===== config.mk =====
export PLATFORM = asap7
export DESIGN_NAME = argmax_seq
export DESIGN_NICKNAME = d
export VERILOG_FILES = /design/src/rtl/tpu_pkg.sv /design/src/rtl/argmax_key_enc.sv /design/src/rtl/argmax_seq.sv
export SDC_FILE = /design/constraint.sdc
export NUM_CORES = 1
export LEC_CHECK = 0
export BUFFER_PORTS_ARGS = -buffer_cell BUFx4_ASAP7_75t_R
export CAP_MARGIN = 20
export CELL_PAD_IN_SITES_DETAIL_PLACEMENT = 0
export CELL_PAD_IN_SITES_GLOBAL_PLACEMENT = 1
export CORE_MARGIN = 1.2
export CORE_UTILIZATION = 51
export CORNER = TC
export CTS_BUF_LIST = BUFx4_ASAP7_75t_R BUFx8_ASAP7_75t_R BUFx16f_ASAP7_75t_R
export DETAILED_ROUTE_END_ITERATION = 12
export GPL_TIMING_DRIVEN = 0
export PLACE_DENSITY_LB_ADDON = 0.05
export SETUP_SLACK_MARGIN = 10.0
export SLEW_MARGIN = 25
export SYNTH_ARGS = -nofsm -noshare
export SYNTH_HDL_FRONTEND = slang
export SYNTH_SLANG_ARGS = --single-unit

===== constraint.sdc =====
# times in ps, capacitances in fF
create_clock -name clk -period 1240 [get_ports clk]
set_input_delay 248 -clock clk [delete_from_list [all_inputs] [get_ports clk]]
set_output_delay 248 -clock clk [all_outputs]
set_load 1 [all_outputs]

===== src/rtl/tpu_pkg.sv =====
// Shared types and score-ordering helper for the argmax scanner.
// score_key maps a raw score onto an unsigned key where a larger key means a better score.
package tpu_pkg;

    localparam int unsigned MODE_SIGNMAG = 32'd0;
    localparam int unsigned MODE_TWOS    = 32'd1;

    typedef enum logic [1:0] {
        IDLE = 2'd0,
        SCAN = 2'd1,
        DONE = 2'd2
    } state_t;

    // Key is width+1 bits in the low end of the result; scores up to 32 bits are supported.
    function automatic logic [32:0] score_key(
        input logic [31:0] v,
        input int unsigned width,
        input int unsigned mode
    );
        logic [32:0] top_bit;
        logic [32:0] mag_mask;
        logic [32:0] mag;
        logic [32:0] key;
        top_bit  = 33'd1 << (width - 32'd1);
        mag_mask = top_bit - 33'd1;
        mag      = {1'b0, v} & mag_mask;
        if (mode == MODE_TWOS) begin
            key = ({1'b0, v} ^ top_bit) & (mag_mask | top_bit);
        end else if (({1'b0, v} & top_bit) == 33'd0) begin
            key = (top_bit << 1) | mag;
        end else if (mag == 33'd0) begin
            // negative zero is the saturation marker and outranks every value
            key = (top_bit << 1) | top_bit;
        end else begin
            key = top_bit | (~mag & mag_mask);
        end
        return key;
    endfunction

endpackage


===== src/rtl/argmax_key_enc.sv =====
// Combinational score-to-key encoder; one instance per compare lane plus the running max.
module argmax_key_enc
    import tpu_pkg::*;
#(
    parameter int WIDTH = 8,
    parameter int MODE  = 0
) (
    input  logic [WIDTH-1:0] score,
    output logic [WIDTH:0]   key
);

    assign key = (WIDTH + 1)'(score_key(32'(score), WIDTH, MODE));

endmodule


===== src/rtl/argmax_seq.sv =====
// Sequential argmax over a packed score vector, LANES slices per scan cycle,
// with valid/ready handshakes on the input vector and the held result.
module argmax_seq
    import tpu_pkg::*;
#(
    parameter int WIDTH       = 8,
    parameter int N_CLASS     = 10,
    parameter int LANES       = 1,
    parameter int MODE        = 0,
    parameter int REVERSE_IDX = 1,
    localparam int IDX_W      = (N_CLASS > 1) ? $clog2(N_CLASS) : 1
) (
    input  logic                       clk,
    input  logic                       rst,
    input  logic                       in_valid,
    output logic                       in_ready,
    input  logic [N_CLASS*WIDTH-1:0]   in_data,
    output logic                       out_valid,
    input  logic                       out_ready,
    output logic [WIDTH-1:0]           out_max,
    output logic [IDX_W-1:0]           out_index,
    output logic                       busy
);

    localparam int PTR_W = $clog2(N_CLASS + LANES + 1);
    localparam int KEY_W = WIDTH + 1;

    state_t                     state_r;
    state_t                     state_s;
    logic [N_CLASS*WIDTH-1:0]   vec_r;
    logic [WIDTH-1:0]           max_r;
    logic [IDX_W-1:0]           pos_r;
    logic [PTR_W-1:0]           ptr_r;
    logic [WIDTH-1:0]           out_max_r;
    logic [IDX_W-1:0]           out_index_r;

    logic [WIDTH-1:0]           lane_score_s [LANES];
    logic [KEY_W-1:0]           lane_key_s   [LANES];
    logic                       lane_ok_s    [LANES];
    logic [KEY_W-1:0]           max_key_s;
    logic [WIDTH-1:0]           best_val_s;
    logic [IDX_W-1:0]           best_pos_s;
    logic [KEY_W-1:0]           best_key_s;
    logic                       last_s;

    function automatic logic [IDX_W-1:0] map_index(input logic [IDX_W-1:0] pos);
        if (REVERSE_IDX != 0) begin
            return IDX_W'(N_CLASS - 1) - pos;
        end else begin
            return pos;
        end
    endfunction

    for (genvar l = 0; l < LANES; l++) begin : g_lane
        logic [PTR_W-1:0] idx_s;
        logic [PTR_W-1:0] idx_c_s;
        assign idx_s            = ptr_r + PTR_W'(l);
        assign lane_ok_s[l]     = (idx_s < PTR_W'(N_CLASS));
        assign idx_c_s          = lane_ok_s[l] ? idx_s : PTR_W'(0);
        assign lane_score_s[l]  = WIDTH'(vec_r >> (32'(idx_c_s) * WIDTH));

        argmax_key_enc #(.WIDTH(WIDTH), .MODE(MODE)) u_enc (
            .score (lane_score_s[l]),
            .key   (lane_key_s[l])
        );
    end

    argmax_key_enc #(.WIDTH(WIDTH), .MODE(MODE)) u_enc_max (
        .score (max_r),
        .key   (max_key_s)
    );

    assign last_s    = ((ptr_r + PTR_W'(LANES)) >= PTR_W'(N_CLASS));
    assign in_ready  = (state_r == IDLE);
    assign busy      = (state_r != IDLE);
    assign out_valid = (state_r == DONE);
    assign out_max   = out_max_r;
    assign out_index = out_index_r;

    // Compare chain: lanes in ascending position, strict greater keeps the lowest position on ties
    always_comb begin
        best_val_s = max_r;
        best_pos_s = pos_r;
        best_key_s = max_key_s;
        for (int l = 0; l < LANES; l++) begin
            if (lane_ok_s[l] && (lane_key_s[l] > best_key_s)) begin
                best_val_s = lane_score_s[l];
                best_pos_s = IDX_W'(ptr_r + PTR_W'(l));
                best_key_s = lane_key_s[l];
            end else begin
                best_val_s = best_val_s;
            end
        end
    end

    // Next-state logic
    always_comb begin
        state_s = state_r;
        case (state_r)
            IDLE: begin
                if (in_valid) begin
                    state_s = (N_CLASS == 1) ? DONE : SCAN;
                end else begin
                    state_s = IDLE;
                end
            end
            SCAN: begin
                if (last_s) begin
                    state_s = DONE;
                end else begin
                    state_s = SCAN;
                end
            end
            DONE: begin
                if (out_ready) begin
                    state_s = IDLE;
                end else begin
                    state_s = DONE;
                end
            end
            default: state_s = IDLE;
        endcase
    end

    // State register
    always_ff @(posedge clk or posedge rst) begin
        if (rst) begin
            state_r <= IDLE;
        end else begin
            state_r <= state_s;
        end
    end

    // Vector capture, running max/pointer, and result registers loaded on entry to DONE
    always_ff @(posedge clk or posedge rst) begin
        if (rst) begin
            vec_r       <= '0;
            max_r       <= '0;
            pos_r       <= '0;
            ptr_r       <= '0;
            out_max_r   <= '0;
            out_index_r <= '0;
        end else begin
            case (state_r)
                IDLE: begin
                    if (in_valid) begin
                        vec_r <= in_data;
                        max_r <= in_data[WIDTH-1:0];
                        pos_r <= '0;
                        ptr_r <= PTR_W'(1);
                        if (N_CLASS == 1) begin
                            out_max_r   <= in_data[WIDTH-1:0];
                            out_index_r <= map_index('0);
                        end
                    end
                end
                SCAN: begin
                    max_r <= best_val_s;
                    pos_r <= best_pos_s;
                    ptr_r <= ptr_r + PTR_W'(LANES);
                    if (last_s) begin
                        out_max_r   <= best_val_s;
                        out_index_r <= map_index(best_pos_s);
                    end
                end
                default: begin
                    ptr_r <= ptr_r;
                end
            endcase
        end
    end

endmodule


# [Word level (Yosys, flattened, before mapping)]
# Index checks and enable logic that the tools add are counted.
# W data, S select, Z words.
[totals] regBits=110 wordCells=46 input_bits=84
[classes] eq_ne=3 magnitude_cmp=3 bitwise_logic=2 add_sub_neg=2 mux=17 reduce_logical=11 shift=1
[op_table] op="$logic_not A33 Y1" count=4
[op_table] op="$shr A80 B7 Y8" count=1
[op_table] op="$mux W9" count=4
[op_table] op="$mux W4" count=4
[op_table] op="$mux W8" count=2
[op_table] op="$pmux W4 S2" count=2
[op_table] op="$pmux W8 S2" count=1
[op_table] op="$not A7 Y7" count=2
[op_table] op="$gt A9 B9 Y1" count=1
[op_table] op="$pmux W2 S3" count=1
[op_table] op="$reduce_and A2 Y1" count=3
[op_table] op="$add A4 B1 Y4 const B" count=1
[op_table] op="$ge A4 B4 Y1 const B" count=1
[op_table] op="$lt A4 B4 Y1 const B" count=1
[op_table] op="$mux W2" count=2
[op_table] op="$reduce_bool A2 Y1" count=2
[op_table] op="$sub A4 B4 Y4 const A" count=1
[op_table] op="$eq A2 B1 Y1 const B" count=1
[op_table] op="$eq A2 B2 Y1 const B" count=1
[op_table] op="$logic_not A2 Y1" count=1
[op_table] op="$ne A2 B2 Y1 const B" count=1
[op_table] op="$logic_and A1 B1 Y1" count=1
[op_table] op="$mux W1" count=1

# [Depth between registers and ports, before layout]
# Gate-level depths: netlist of the first run.
[depth] ltp_word=10 depth_mapped=16 depth_no_buf=12

# [Hierarchy]
# A second synthesis of the first run with hierarchy kept.
[unflattened] hier_cells=659 area_unflattened_um2=95.178
[modules_own_cells] module="argmax_seq" cells_each=605 area_per_inst_um2=89.507 n_inst=1
[modules_own_cells] module="argmax_key_enc (u_enc_max)" cells_each=26 area_per_inst_um2=2.858 n_inst=1
[modules_own_cells] module="argmax_key_enc (g_lane[0].u_enc)" cells_each=28 area_per_inst_um2=2.814 n_inst=1

# [Worst setup path before layout of the first run]
# OpenSTA, ideal clock, no wires.
[synth_path] kind="register -> register" from="register ptr_r[1]" to="register max_r[0]" period_less_slack_ps=556.3 stages_incl_launch_ff=14 path_slack_ps=683.7 arrival_time_ps=535.0 t_required_ps=1218.8 cell_sequence="DFFASRHQNx1 -> BUFx2 -> BUFx2 -> NAND2x1 -> NAND3x1 -> AO222x2 -> OR4x1 -> OA211x2 -> OR4x1 -> AO221x1 -> AOI221x1 -> OA21x2 -> BUFx4f -> OA222x2"
[synth_via] elab_chain_len=10 word_cells_on_any_way=12 cone_classes="order compare: 2; shift: 1; mux: 5; bitwise: 1; reduce/logical: 3"
[synth_rtl] element="from (decl)" line="argmax_seq.sv:33" source="logic [PTR_W-1:0] ptr_r;"
[synth_rtl] element="from (signal assigned)" line="argmax_seq.sv:160" source="ptr_r <= ptr_r + PTR_W'(LANES);"
[synth_rtl] element="from (signal assigned)" line="argmax_seq.sv:167" source="ptr_r <= ptr_r;"
[synth_rtl] element="$lt A4 B4 Y1" line="argmax_seq.sv:58" source="assign lane_ok_s[l] = (idx_s < PTR_W'(N_CLASS));"
[synth_rtl] element="$mux W4" line="argmax_seq.sv:59" source="assign idx_c_s = lane_ok_s[l] ? idx_s : PTR_W'(0);"
[synth_rtl] element="$shr A80 B7 Y8" line="argmax_seq.sv:60" source="assign lane_score_s[l] = WIDTH'(vec_r >> (32'(idx_c_s) * WIDTH));"
[synth_rtl] element="$logic_not A33 Y1 or $not A7 Y7 (tied branches)" line="tpu_pkg.sv:31, tpu_pkg.sv:35"
[synth_rtl] element="$mux W9" line="tpu_pkg.sv:31" source="end else if (mag == 33'd0) begin"
[synth_rtl] element="$mux W9" line="tpu_pkg.sv:29" source="end else if (({1'b0, v} & top_bit) == 33'd0) begin"
[synth_rtl] element="$gt A9 B9 Y1" line="argmax_seq.sv:86" source="if (lane_ok_s[l] && (lane_key_s[l] > best_key_s)) begin"
[synth_rtl] element="$logic_and A1 B1 Y1" line="argmax_seq.sv:86"
[synth_rtl] element="$mux W8 (*)" line="argmax_seq.sv:86"
[synth_rtl] element="$pmux W8 S2 (*)" line="argmax_seq.sv:144" source="case (state_r)"
[synth_rtl] element="to (signal assigned)" line="argmax_seq.sv:148" source="max_r <= in_data[WIDTH-1:0];"
[synth_rtl] element="to (signal assigned)" line="argmax_seq.sv:158" source="max_r <= best_val_s;"
[synth_rtl] element="to (decl)" line="argmax_seq.sv:31" source="logic [WIDTH-1:0] max_r;"
# Mark *: on every way between the ends. The rest lies on a longest branch, timed or not.
# A chain may end at the register's enable or synchronous reset.

# [Worst setup path after layout of the first run]
[layout_path] from="register ptr_r[0]" to="register max_r[4]"
# Same word-level chain as after synthesis.

==> results, run 1 <==
- The flow ran to the end, and the final reports show no timing, DRC or antenna violations.
- The first global-routing pass estimated 3610 µm of wire.
- The M4 routed wirelength is 237 µm.
- Hold repair after CTS inserted 0 buffers.
- The routed design has 2310 µm of wire.
- The class of the most critical setup path is register to register.
- Across the routed clock network, the largest skew measured is 6.15 ps.
- For this block, wires on M2 add up to 828 µm.
- Using the TritonRoute via totals, the vias-per-cell ratio works out to 7.22.
- After synthesis the cells add up to 99.9 µm².
- The I/O pin count is 99.
- The worst register-to-register path begins at ptr_r[0]$_DFFE_PP0P_.
- The clock net in this run drives a total of 110 sinks.
- The synthesis warning total is 1.
- Static timing analysis puts the maximum clock frequency at 1570 MHz.
- The routed length on M3 is 1170 µm.
- The length in cells of the worst reg-to-reg path is 14.
- Synthesis inferred 110 register bits.
- The number of gates resized after CTS was 0.
- For the pin with the worst max-slew slack, the measured transition is 123 ps.
- The post-synthesis cell type count is 40.
- The routability congestion estimate from global placement is 0.624.
- In this run, CTS created clock tree buffers numbering 9.
- Data on the critical path arrives at its endpoint at 690 ps.
- Once detailed placement completed, the half-perimeter wirelength came to 1850 µm.
- The aggregate negative setup slack is 0 ps.
- Entering global routing, the biggest net connects 39 pins.
- The cell count after synthesis came out at 709.
- The tightest min-delay check is of the register to register type.
- The endpoint identified for the worst register-to-register timing path is max_r[4]$_DFFE_PP0P_.
- The worst setup path is launched from a register.
- After detailed placement, the design holds a cell count of 1019.
- The setup slack on the worst flop-to-flop path is 602 ps.
- The critical path ends at max_r[4]$_DFFE_PP0P_.
- The global route total overflow is 0.
- The chip width is 16.4 µm.
- After clock tree synthesis, the clock-pin slew on the worst setup and hold paths is 33 ps.
- The starting density of the core is 52.1%.
- The iteration count of the initial detailed-routing pass is 4.
- The all-layer global routing usage is 10.6%.
- The maximum net fanout on the critical path is 10.
- In this run the worst setup path begins at ptr_r[0]$_DFFE_PP0P_.
- The share of the clock period used by the worst path is 51.4%.
- After the flow finishes, the layout carries non-filler instances totaling 1035.
- The clock network latency to the later pin of the worst-skew pair is 70 ps.
- The number of setup buffers added after CTS is 0.
- The root buffer selected by CTS is BUFx4_ASAP7_75t_R.
- Summed over all cells, the static leakage comes to 82.6 nW.
- The die outline area is 269 µm².
- The post-synthesis async set-or-reset flop share is 100%.
- From synthesis to final layout, the design area changed by 20.1%.
- The worst path needs 638 ps of the cycle, external delays included.
- The final-report max-slew violation count came to 0.
- The final number of hold-violating endpoints came to 0.
- Data on the critical path is required at its endpoint by 1293 ps.
- Counting along the longest clock path gives a buffer depth of 2.
- The count of H-tree levels built during CTS is 3.
- TritonCTS built the clock tree.
- The number of I/O port buffers is 97.
- Setup violations remaining at the end of the flow were counted as 0.
- The average size of a mapped cell is 0.141 µm².
- The number of vias in the routed layout is 7474.
- The most used flip-flop cell after synthesis is DFFASRHQNx1_ASAP7_75t_R.
- The placement row count is 51.
- The power density over the cells is 7000 nW/µm².
- The worst-case headroom to the max-slew limit is 61.7%.
- Of the synthesized area, sequential elements account for 41.7%.
- After detailed routing, the number of remaining DRC violations is 0.
- Setup repair after global routing left no endpoint under its margin.
- The count of nets left with antenna violations once routing finished came out at 0.
- The number of global-route vias before repair came to 7059.
- Final hold analysis gives a worst-case slack of 54.6 ps.
- The number of antenna diodes in the final layout is 0.
- The placeable core area is 192 µm².
- STA classifies the critical path endpoint as a register.
- The share of the core filled with cells in the final layout is 62.6%.
- The violation count after the first detailed-route iteration is 181.
- The layout net count is 1012.
- IR analysis of the VDD net gives a maximum drop of 2.10 mV.
- The number of violations of the max-capacitance limit is 0.
- The die is 16.4 µm tall.
- Of the cells placed in the final design, the portion with a size suffix greater than 1 is 38.0%.
- After detailed routing, the average wire length per cell comes to 2.24 µm.
==> logic make-up after synthesis <==
logic type	Yosys count	synth area share, %
compound gates	247	28.9
xor+xnor	4	0.642
buf+inv	98	6.13
flops	110	41.7
other cells	1	0.0438
simple gates	249	22.5
==> synth_stat cells (2+ instances only) <==
library cell	n	share of area [%]
BUFx3_ASAP7_75t_R	9	0.79
AOI211x1_ASAP7_75t_R	4	0.70
XNOR2x2_ASAP7_75t_R	2	0.32
INVx1_ASAP7_75t_R	50	2.2
AO22x1_ASAP7_75t_R	11	1.4
XOR2x2_ASAP7_75t_R	2	0.32
AO32x1_ASAP7_75t_R	6	0.70
NOR2x1_ASAP7_75t_R	26	2.3
DFFASRHQNx1_ASAP7_75t_R	110	42
OR4x1_ASAP7_75t_R	6	0.61
OA31x2_ASAP7_75t_R	4	0.88
OR2x2_ASAP7_75t_R	13	1.1
OA21x2_ASAP7_75t_R	88	9.0
AO31x2_ASAP7_75t_R	6	1.4
OR3x1_ASAP7_75t_R	8	0.70
AO221x1_ASAP7_75t_R	19	2.8
AND4x1_ASAP7_75t_R	5	0.51
AND2x2_ASAP7_75t_R	54	4.7
OAI21x1_ASAP7_75t_R	8	0.93
AOI21x1_ASAP7_75t_R	8	0.93
AO21x1_ASAP7_75t_R	64	5.6
BUFx6f_ASAP7_75t_R	4	0.58
AOI221x1_ASAP7_75t_R	2	0.41
AO211x2_ASAP7_75t_R	2	0.47
AND5x1_ASAP7_75t_R	3	0.35
AND3x1_ASAP7_75t_R	15	1.3
INVx2_ASAP7_75t_R	2	0.12
OA222x2_ASAP7_75t_R	9	1.6
NAND2x1_ASAP7_75t_R	112	9.8
AOI22x1_ASAP7_75t_R	5	0.73
OA211x2_ASAP7_75t_R	8	0.93
NAND3x1_ASAP7_75t_R	5	0.80
BUFx2_ASAP7_75t_R	32	2.3
==> report_power, final <==
part,internal [W],switching (W)
logic,0.000279,0.000290
clock network,0.0000173,0.0000369
registers,0.000181,0.0000357
==> how the worst min path moves through the flow <==
stage                             startpoint                       end  slack, ps  cells after the start
floorplan           out_index[3]$_DFFE_PP0P_  out_index[3]$_DFFE_PP0P_         55                      1
global placement    out_index[3]$_DFFE_PP0P_  out_index[3]$_DFFE_PP0P_         56                      1
detailed placement  out_index[3]$_DFFE_PP0P_  out_index[3]$_DFFE_PP0P_         57                      1
CTS                 out_index[3]$_DFFE_PP0P_  out_index[3]$_DFFE_PP0P_         55                      1
global route        out_index[3]$_DFFE_PP0P_  out_index[3]$_DFFE_PP0P_         57                      1
finish              out_index[3]$_DFFE_PP0P_  out_index[3]$_DFFE_PP0P_         55                      1
==> cells in the final DEF (no fill, tap or decap), types with 2 or more instances in the layout <==
cell and instances:
OR3x1_ASAP7_75t_R 8, NAND3x1_ASAP7_75t_R 5, DFFASRHQNx1_ASAP7_75t_R 110, AO21x1_ASAP7_75t_R 64
OA211x2_ASAP7_75t_R 8, BUFx6f_ASAP7_75t_R 4, AND4x1_ASAP7_75t_R 5, NOR2x1_ASAP7_75t_R 26
BUFx16f_ASAP7_75t_R 2, OA222x2_ASAP7_75t_R 9, TIEHIx1_ASAP7_75t_R 110, AO31x2_ASAP7_75t_R 6
NAND2x1_ASAP7_75t_R 112, BUFx4_ASAP7_75t_R 107, AOI211x1_ASAP7_75t_R 4, INVx4_ASAP7_75t_R 5
OR4x1_ASAP7_75t_R 6, AO32x1_ASAP7_75t_R 6, OA21x2_ASAP7_75t_R 88, XNOR2x2_ASAP7_75t_R 2
AOI221x1_ASAP7_75t_R 2, AND3x1_ASAP7_75t_R 15, AO211x2_ASAP7_75t_R 2, AOI21x1_ASAP7_75t_R 8
AOI22x1_ASAP7_75t_R 5, BUFx2_ASAP7_75t_R 32, AND5x1_ASAP7_75t_R 3, AO221x1_ASAP7_75t_R 19
XOR2x2_ASAP7_75t_R 2, AND2x2_ASAP7_75t_R 54, OR2x2_ASAP7_75t_R 13, OAI21x1_ASAP7_75t_R 8
AO22x1_ASAP7_75t_R 11, INVx1_ASAP7_75t_R 49, OA31x2_ASAP7_75t_R 4, INVx2_ASAP7_75t_R 2
BUFx3_ASAP7_75t_R 9
==> area by class of cell <==
type	count	area (µm²)
fill	1094	71.8
sequential	110	41.7
timing repair buffer	99	10.5
tie	110	4.81
tap	102	2.97
buffer	46	3.82
multi-input combinational	500	52.0
clock inverter	6	0.773
clock buffer	10	1.02
inverter	52	2.35
==> registers in the layout (all words and copies together), names as in the netlist <==
name       flops
pos_r          4
out_max        8
state_r        2
ptr_r          4
vec_r         80
max_r          8
out_index      4
==> per-stage QoR <==
step | cell area, µm² | power [W] | setup WS, ps
4_1_cts | 120 | 0.000839 | 607
6_report | 120 | 0.000840 | 602
2_1_floorplan | 105 | 0.000704 | 684
3_3_place_gp | 118 | 0.000781 | 587
5_1_grt | 120 | 0.000873 | 581
3_5_place_dp | 118 | 0.000787 | 615
==> per-layer routing <==
| layer | part of all wire (%) | global-route usage [%] |
|---|---|---|
| M4 | 10 | 2.84 |
| M5 | 3.2 | 2.45 |
| M3 | 51 | 22.5 |
| M6 | 0 | 0 |
| M2 | 36 | 23.9 |
| M7 | 0 | 0 |
==> worst max-delay path, stage by stage (launching register included) <==
cell and delay [ps]:
DFFASRHQNx1_ASAP7_75t_R 68, BUFx6f_ASAP7_75t_R 27, INVx2_ASAP7_75t_R 20, BUFx3_ASAP7_75t_R 33, AO21x1_ASAP7_75t_R 25, AO221x1_ASAP7_75t_R 37
AO21x1_ASAP7_75t_R 36, AND4x1_ASAP7_75t_R 51, AND5x1_ASAP7_75t_R 53, AO221x1_ASAP7_75t_R 30, AND2x2_ASAP7_75t_R 22, AO221x1_ASAP7_75t_R 25
AOI221x1_ASAP7_75t_R 61, NAND2x1_ASAP7_75t_R 73, OA222x2_ASAP7_75t_R 49
No activity file was read; power rests on OpenSTA's default activity.
==> run 2, diff against run 1 <==
--- a/config.mk
+++ b/config.mk
@@ -5,12 +5,13 @@
 export SDC_FILE = /design/constraint.sdc
 export NUM_CORES = 1
 export LEC_CHECK = 0
+export ABC_AREA = 1
 export BUFFER_PORTS_ARGS = -buffer_cell BUFx4_ASAP7_75t_R
 export CAP_MARGIN = 20
 export CELL_PAD_IN_SITES_DETAIL_PLACEMENT = 0
 export CELL_PAD_IN_SITES_GLOBAL_PLACEMENT = 1
 export CORE_MARGIN = 1.2
-export CORE_UTILIZATION = 51
+export CORE_UTILIZATION = 47
 export CORNER = TC
 export CTS_BUF_LIST = BUFx4_ASAP7_75t_R BUFx8_ASAP7_75t_R BUFx16f_ASAP7_75t_R
 export DETAILED_ROUTE_END_ITERATION = 12
==> constraint.sdc (replaced) <==
# times in ps, capacitances in fF
create_clock -name clk -period 610 [get_ports clk]
set_input_delay 122 -clock clk [delete_from_list [all_inputs] [get_ports clk]]
set_output_delay 122 -clock clk [all_outputs]
set_load 1 [all_outputs]
==> run 2 against run 1 <==
  * The flow now finishes with violations (setup timing)
  * Synthesized cell count increased by 4.9%
  * Sequential share of layout area decreased by 1.9 points
  * Maximum frequency increased by 4.5%
  * Flip-flop and latch count unchanged
  * Via count decreased by 1.5%
  * Worst hold slack improved by 3.4 ps
  * First-iteration DRC count decreased by 27%
  * Non-clock buffer count increased by 40
  * Die area increased by 8.1%
  * Setup slack got worse by 600 ps
  * Global-route usage decreased by 0.48 points
  * Clock skew increased by 0.13 ps
  * Critical path type unchanged
  * Largest cell class unchanged
==> results, run 2 <==
- The run finished, with violations left.
- The checks that failed: setup timing.
- The I/O pin count is 99.
- The first-pass GRT wire length is 3720 µm.
- The post-synthesis compound-gate area fraction is 28.7%.
- The library cells used most frequently in the layout, excluding fill and tap cells, are NOR2x1_ASAP7_75t_R, DFFASRHQNx1_ASAP7_75t_R, TIEHIx1_ASAP7_75t_R.
- Dividing the detail-routed wire length by the instance count gives 2.12 µm.
- The slew at the pin closest to its max-slew limit is 80.8 ps.
- The final critical delay including setup and external delays is 610 ps.
- The final layout contains routed wiring with a total length of 2370 µm.
- The layout net count is 1090.
- Yosys attributes the largest share of cell area to DFFASRHQNx1_ASAP7_75t_R, NOR2x1_ASAP7_75t_R, AO21x1_ASAP7_75t_R, OAI21x1_ASAP7_75t_R, AOI21x1_ASAP7_75t_R.
- The number of I/O port buffers is 98.
- The kind of cell adding the most delay to the critical path is compound AO/OA/AOI/OAI gates.
- The die is 17.0 µm wide.
- The clock passes through at most 2 buffers.
- The top cell type by total area after synthesis is DFFASRHQNx1_ASAP7_75t_R.
- Routability-driven placement finished with a final weighted congestion of 0.585.
- In this run the standard cell core region covers 209 µm².
- The final-report max-slew violation count is 0.
- The worst-case headroom to the max-slew limit is 74.7%.
- CTS built an H-tree with a depth of 3.
- The wire length the detailed router placed on M2 is 873 µm.
- For this run, the number of Yosys warnings is 1.
- TritonCTS built the clock tree.
- The placement row count is 53.
- Data on the critical path is required at its endpoint by 664 ps.
- STA puts the critical path data arrival time at 664 ps.
- The global route total overflow is 0.
- The combined area of all synthesized cells is 101 µm².
- After detailed routing, the number of vias per cell comes to 6.59.
- The share of the core filled with cells in the final layout is 60.9%.
- The dominant combinational cell family by area after synthesis is compound AO/OA/AOI/OAI gates.
- The largest stage delay on the critical path is 67 ps.
- Summing the areas of all fa, ha and maj instances in the mapped netlist gives 0% of the synthesized area.
- STA classifies the critical path endpoint as a register.
- The routed length on M3 is 1220 µm.
- The root buffer selected by CTS is BUFx4_ASAP7_75t_R.
- The CTS buffer count is 9.
- The final number of hold-violating endpoints is 0.
- The slowest stage of the critical path is the DFFASRHQNx1_ASAP7_75t_R cell.
- Among all cell types in the netlist, the one instantiated most often is NOR2x1_ASAP7_75t_R.
- The M4 routed wirelength is 195 µm.
- The post-placement cell area is 120 µm².
- The synthesis-to-finish area growth is 26.0%.
- The antenna cell count is 0.
- Across every metal layer, demand over resource in global routing totals 10.2%.
- The post-synthesis instance total is 744.
- Excluding fillers, the count of instances in the completed layout stands at 1117.
- The class of the most critical setup path is register to register.
- Detailed routing inserted a total of 7361 vias.
- The count of buffer and inverter cells on the critical path is 5.
- The worst setup path is launched from a register.
- Entering global routing, the biggest net connects 46 pins.
- The min-delay analysis places its worst path in the category register to register.
- After filler insertion, the fill cell instance count of the layout stands at 1194.
- The starting density of the core is 48.3%.
- The post-detailed-route count of antenna-violating nets is 0.
- The register with the most flip-flops in the layout has 80 of them.
- In this run, placement finished with an instance count of 1059.
- The die is 17.0 µm tall.
- The share of the clock period used by the worst path is 100%.
- The first detailed-routing pass took 4 iterations.
- The average size of a mapped cell is 0.136 µm².
- Along the worst path, the maximum fanout reaches 7.
- For this run, the register share of the synthesized area comes to 41.3%.
- In the routed design, unresolved DRC markers number 0.
- The number of global-route vias before repair came to 7180.
- After the first detailed-routing iteration, the DRC count stood at 133.
- The share of final-layout standard cells stronger than drive strength 1 is 28.8%.
- After synthesis, the most frequently instantiated cells are NOR2x1_ASAP7_75t_R, AO21x1_ASAP7_75t_R, DFFASRHQNx1_ASAP7_75t_R.
- The synthesized netlist contains 36 unique library cells.
- For the final routed database, the setup TNS stands at -0.249 ps.
- Setup repair after global routing could not meet its margin everywhere.
- The upper clock frequency limit is 1640 MHz.
- Ranked by flip-flop count, first place goes to vec_r.
- The final setup skew is 6.29 ps.
- The simple-gate portion of the synthesized area is 21.4%.
- The clock network latency to the later pin of the worst-skew pair is 71 ps.
- The die covers 291 µm².
- Clock-pin slew was measured on the worst setup and hold paths at 35 ps.
- Summing all non-filler instances in the final layout gives an area of 127 µm².
- The total of hold buffers inserted after clock tree synthesis is 0.
- The number of violations of the max-capacitance limit is 0.
- Setup violations remaining at the end of the flow were counted as 1.
- After synthesis, the share of flip-flops with an asynchronous set or reset is 100%.
- The area share of the leading cell type in the synthesized netlist is 41.3%.
- The flip-flop cell with the highest count after synthesis is DFFASRHQNx1_ASAP7_75t_R.
- The number of register bits inferred by synthesis is 110.
- The clock drives 110 sinks.
- Once routing completed, OpenROAD measured the worst setup slack at -0.249 ps.
- After Yosys synthesis, XOR and XNOR cells account for 1.43% of the synthesized area.
- Once detailed placement completed, the half-perimeter wirelength came to 1870 µm.
- The leading cell type in the layout, fill and taps excluded is NOR2x1_ASAP7_75t_R.
-- run 2: cell count changes after synthesis, sizes merged, moves of 9 or more --
cell and change:
AND2 -35, AND3 -13, AO21 +64, AO22 -9, AO221 -15, AOI21 +40, INV +26, NAND2 -61
NOR2 +124, OA21 -75, OA222 -9, OAI21 +44, OR2 -13
-- run 2: final timing paths --
check / startpoint / endpoint / slack, ps / cells after the start
max: ptr_r[1]$_DFFE_PP0P_ / max_r[7]$_DFFE_PP0P_ / -0.2 / 26
min: out_max[5]$_DFFE_PP0P_ / out_max[5]$_DFFE_PP0P_ / 58 / 1
max reg2reg: ptr_r[1]$_DFFE_PP0P_ / max_r[7]$_DFFE_PP0P_ / -0.2 / 26
min reg2reg: out_max[5]$_DFFE_PP0P_ / out_max[5]$_DFFE_PP0P_ / 58 / 1
max in group asynchronous: rst / vec_r[10]$_DFFE_PP0P_ / 461 / 3
min in group asynchronous: rst / vec_r[58]$_DFFE_PP0P_ / 60 / 2
-- run 2: cell type report --
class / instances / area [µm²] / area share [%]
Timing Repair Buffer: 142 / 15.0 / 11.8
Tie cell: 110 / 4.81 / 3.79
Inverter: 78 / 3.60 / 2.83
Sequential cell: 110 / 41.7 / 32.8
Buffer: 43 / 4.05 / 3.19
Clock inverter: 6 / 1.02 / 0.803
Multi-Input combinational cell: 512 / 52.8 / 41.6
Clock buffer: 10 / 1.02 / 0.803
Tap cell: 106 / 3.09 / 2.43
-- run 2: timing repair --
action | in CTS | in global routing
pin swaps | 18 | 15
gates resized for setup | 30 | 11
gates cloned | 2 | 0
setup buffers | 30 | 12
endpoints found under the setup margin | 24 | 24
-- run 2: metal layers --
| layer | track usage, % | vias up | part of all wire (%) |
|---|---|---|---|
| M6 | 0 | 0 | 0 |
| M3 | 21.4 | 381 | 52 |
| M5 | 2.22 | 0 | 3.0 |
| M7 | 0 | - | 0 |
| M4 | 2.57 | 65 | 8.2 |
| M2 | 23.2 | 4070 | 37 |
| M1 | - | 2845 | - |
-- run 2: stage by stage --
stage          hold slack [ps]  setup slack, ps
6_report                  58.0           -0.249
5_1_grt                   58.1            -26.2
4_1_cts                   58.1            -3.19
3_5_place_dp              59.3            -53.2
3_3_place_gp              59.1            -43.8
2_1_floorplan             56.4             24.4
-- run 2: cell families after synthesis --
logic type / after synthesis
buf+inv: 121
compound gates: 269
xor+xnor: 9
other cells: 1
simple gates: 234
flops: 110
Power of run 2 is not shown: default switching activity piles up to over one toggle a cycle in this logic, so the estimate is an artifact.
==> run 3, diff against run 2 <==
--- a/config.mk
+++ b/config.mk
@@ -18,6 +18,7 @@
 export GPL_TIMING_DRIVEN = 0
 export PLACE_DENSITY_LB_ADDON = 0.05
 export SETUP_SLACK_MARGIN = 10.0
+export SKIP_CTS_REPAIR_TIMING = 1
 export SLEW_MARGIN = 25
 export SYNTH_ARGS = -nofsm -noshare
 export SYNTH_HDL_FRONTEND = slang
==> run 3 against run 2 <==
  * The run still ends with setup timing unresolved
  * Global-route usage decreased by 0.19 points
  * Cell area shrank 0.41%
  * Routed wire length shrank 0.59%
  * Clock-buffer cell count unchanged
  * Setup slack got worse by 12 ps
  * Utilization fell by 0.25 points
  * Worst hold slack worse by 0.16 ps
  * Maximum frequency decreased by 1.9%
  * First-iteration DRC count rose by 9.0%
  * Sequential share of layout area rose by 0.14 points
  * Register-to-register slack got worse by 12 ps
  * Flip-flop and latch count did not move
  * Critical path type unchanged
  * Critical endpoint is now max_r[1]$_DFFE_PP0P_
  * Largest cell class unchanged
==> results, run 3 (same netlist as run 2, synthesis figures left out) <==
- The clock reaches the later pin of the worst-skew pair after 71 ps.
- The length in cells of the worst reg-to-reg path is 27.
- 99 I/O pins were placed.
- The CTS buffer count is 9.
- The H-tree was split into 3 levels.
- For this run, the top clock speed supported by timing is 1610 MHz.
- For this design, the sink count on the clock tree is 110.
- The most used routing layer in global routing is M2.
- The final-report max-slew violation count is 0.
- The worst setup slack after layout is -12.1 ps.
- For this run the aggregate overflow at the end of global routing stands at 0.
- The leading cell type in the layout, fill and taps excluded is NOR2x1_ASAP7_75t_R.
- Across the run, the number of max-cap violations was 0.
- Setup repair after global routing could not meet its margin everywhere.
- The CTS tree is built.
- The clock transition at the registers of the reported paths is 35 ps.
- Following the worst setup path forward leads to its endpoint at max_r[1]$_DFFE_PP0P_.
- The aggregate negative setup slack is -116 ps.
- The share of the clock period used by the worst path is 102%.
- The worst setup path is launched from a register.
- Entering global routing, the biggest net connects 46 pins.
- The initialized floorplan defines 53 standard-cell rows.
- The setup slack on the worst flop-to-flop path is -12 ps.
- Ranked by flip-flop count, first place goes to vec_r.
- The post-route netlist has 28.3% of its cells at a drive strength greater than 1.
- 0 antenna diodes ended up in the layout.
- The final number of hold-violating endpoints came to 0.
- Setup violations remaining at the end of the flow were counted as 17.
- The all-layer global routing usage is 9.97%.
- Final hold analysis gives a worst-case slack of 57.8 ps.
- The die outline height is 17.0 µm.
- Leaving out fill and tap cells, the most frequent cells in the layout are NOR2x1_ASAP7_75t_R, AO21x1_ASAP7_75t_R, DFFASRHQNx1_ASAP7_75t_R, TIEHIx1_ASAP7_75t_R, BUFx4_ASAP7_75t_R.
- The M3 usage is 20.9%.
- The number of I/O port buffers is 98.
- The detail route stage leaves a number of antenna-violating nets equal to 0.
- The run finished, with violations left.
- From synthesis to final layout, the design area changed by 25.5%.
- The first global-routing pass estimated 3650 µm of wire.
- In this run the critical register-to-register path is captured at max_r[1]$_DFFE_PP0P_.
- STA puts the critical path data arrival time at 675 ps.
- The class of the tightest hold or removal check is register to register.
- In the routed design, unresolved DRC markers number 0.
- The checks that failed: setup timing.
- The placeable core area is 209 µm².
- The wire-length estimate of the detail-placed layout is 1870 µm.
- STA classifies the critical path endpoint as a register.
- The starting density of the core is 48.3%.
- The required time of the critical path is 663 ps.
- Wires add up to 2350 µm.
- In this run the tightest slew margin relative to its limit is 75.4%.
- The iteration count of the initial detailed-routing pass is 4.
- The routability congestion estimate from global placement is 0.585.
- For the pin with the worst max-slew slack, the measured transition is 78.7 ps.
- After the last flow step, the layout net total stands at 1090.
- Tracing the worst setup path back leads to its startpoint at ptr_r[1]$_DFFE_PP0P_.
- After detailed routing, the average wire length per cell comes to 2.10 µm.
- In the routed layout, each cell is associated on average with a via count of 6.59.
- The violation count after the first detailed-route iteration is 145.
- The die outline area is 291 µm².
- The root buffer selected by CTS is BUFx4_ASAP7_75t_R.
- In the global route stage, M4 resource usage came out at 2.62%.
- At the end of the flow the core is filled with cells to 60.6%.
- The worst register-to-register path begins at ptr_r[1]$_DFFE_PP0P_.
- The register with the most flip-flops in the layout has 80 of them.
- In this run the horizontal extent of the chip is 17.0 µm.
- Counting I/O delays and the setup requirement, the final critical path takes 622 ps.
- The number of vias in the routed layout is 7356.
- The fill cell instance count of the final layout is 1213.
- The longest clock path from root to sink contains 2 buffers.
- Along the worst path, the maximum fanout reaches 8.
- The class of the most critical setup path is register to register.
- In the global route stage, M2 resource usage came out at 22.7%.
- The number of global-route vias before repair was 7007.
- Clock skew on the completed layout was measured at 6.27 ps.
run 3: metrics by stage:
| step | area, µm² | worst slack, ps | std cells |
|---|---|---|---|
| after floorplan | 106 | 24.4 | 853 |
| after global placement | 119 | -43.8 | 1057 |
| after detailed placement | 120 | -53.2 | 1059 |
| after CTS | 122 | -62.2 | 1075 |
| after global routing | 127 | -35.2 | 1117 |
| final | 127 | -12.1 | 1117 |
run 3: cell type report:
cell class                      instances  area (µm²)  area share [%]
Multi-Input combinational cell        512        52.5            41.5
Timing Repair Buffer                  142        14.8            11.7
Tie cell                              110        4.81            3.80
Sequential cell                       110        41.7            33.0
Buffer                                 43        3.98            3.15
Clock buffer                           10        1.02           0.807
Tap cell                              106        3.09            2.44
Inverter                               78        3.60            2.85
Clock inverter                          6        1.02           0.807
run 3: critical path: stages (launching register included):
cell and delay [ps]:
DFFASRHQNx1_ASAP7_75t_R 67, BUFx6f_ASAP7_75t_R 27, AND2x4_ASAP7_75t_R 23, OAI21x1_ASAP7_75t_R 25
BUFx6f_ASAP7_75t_R 28, BUFx3_ASAP7_75t_R 19, NAND2x1_ASAP7_75t_R 9, AOI21x1_ASAP7_75t_R 14
INVx1_ASAP7_75t_R 13, NOR2x1_ASAP7_75t_R 13, OAI21x1_ASAP7_75t_R 18, NOR2x1_ASAP7_75t_R 17
NAND2x1_ASAP7_75t_R 12, OAI21x1_ASAP7_75t_R 39, BUFx3_ASAP7_75t_R 31, AOI21x1_ASAP7_75t_R 13
NAND2x1_ASAP7_75t_R 18, AOI21x1_ASAP7_75t_R 14, NAND2x1_ASAP7_75t_R 21, NOR2x1_ASAP7_75t_R 20
NAND2x2_ASAP7_75t_R 20, NAND2x2_ASAP7_75t_R 16, NAND2x2_ASAP7_75t_R 20, BUFx6f_ASAP7_75t_R 24
NOR2x1_ASAP7_75t_R 10, AO21x2_ASAP7_75t_R 32, NAND2x1_ASAP7_75t_R 13, AO21x2_ASAP7_75t_R 22
run 3: worst min-delay path by stage:
stage	cells after the start	to	slack, ps	startpoint
floorplan	1	out_max[5]$_DFFE_PP0P_	56	out_max[5]$_DFFE_PP0P_
global placement	1	out_max[5]$_DFFE_PP0P_	59	out_max[5]$_DFFE_PP0P_
detailed placement	1	out_max[5]$_DFFE_PP0P_	59	out_max[5]$_DFFE_PP0P_
CTS	1	out_max[5]$_DFFE_PP0P_	58	out_max[5]$_DFFE_PP0P_
global route	2	vec_r[57]$_DFFE_PP0P_	58	rst
finish	1	out_max[5]$_DFFE_PP0P_	58	out_max[5]$_DFFE_PP0P_
run 3: metal layers:
metal  wire length, µm  share of wire [%]
M2                 865                 37
M4                 193                8.2
M7                   0                  0
M3                1220                 52
M6                   0                  0
M5                  72                3.1
Power of run 3 is left out for the same reason.
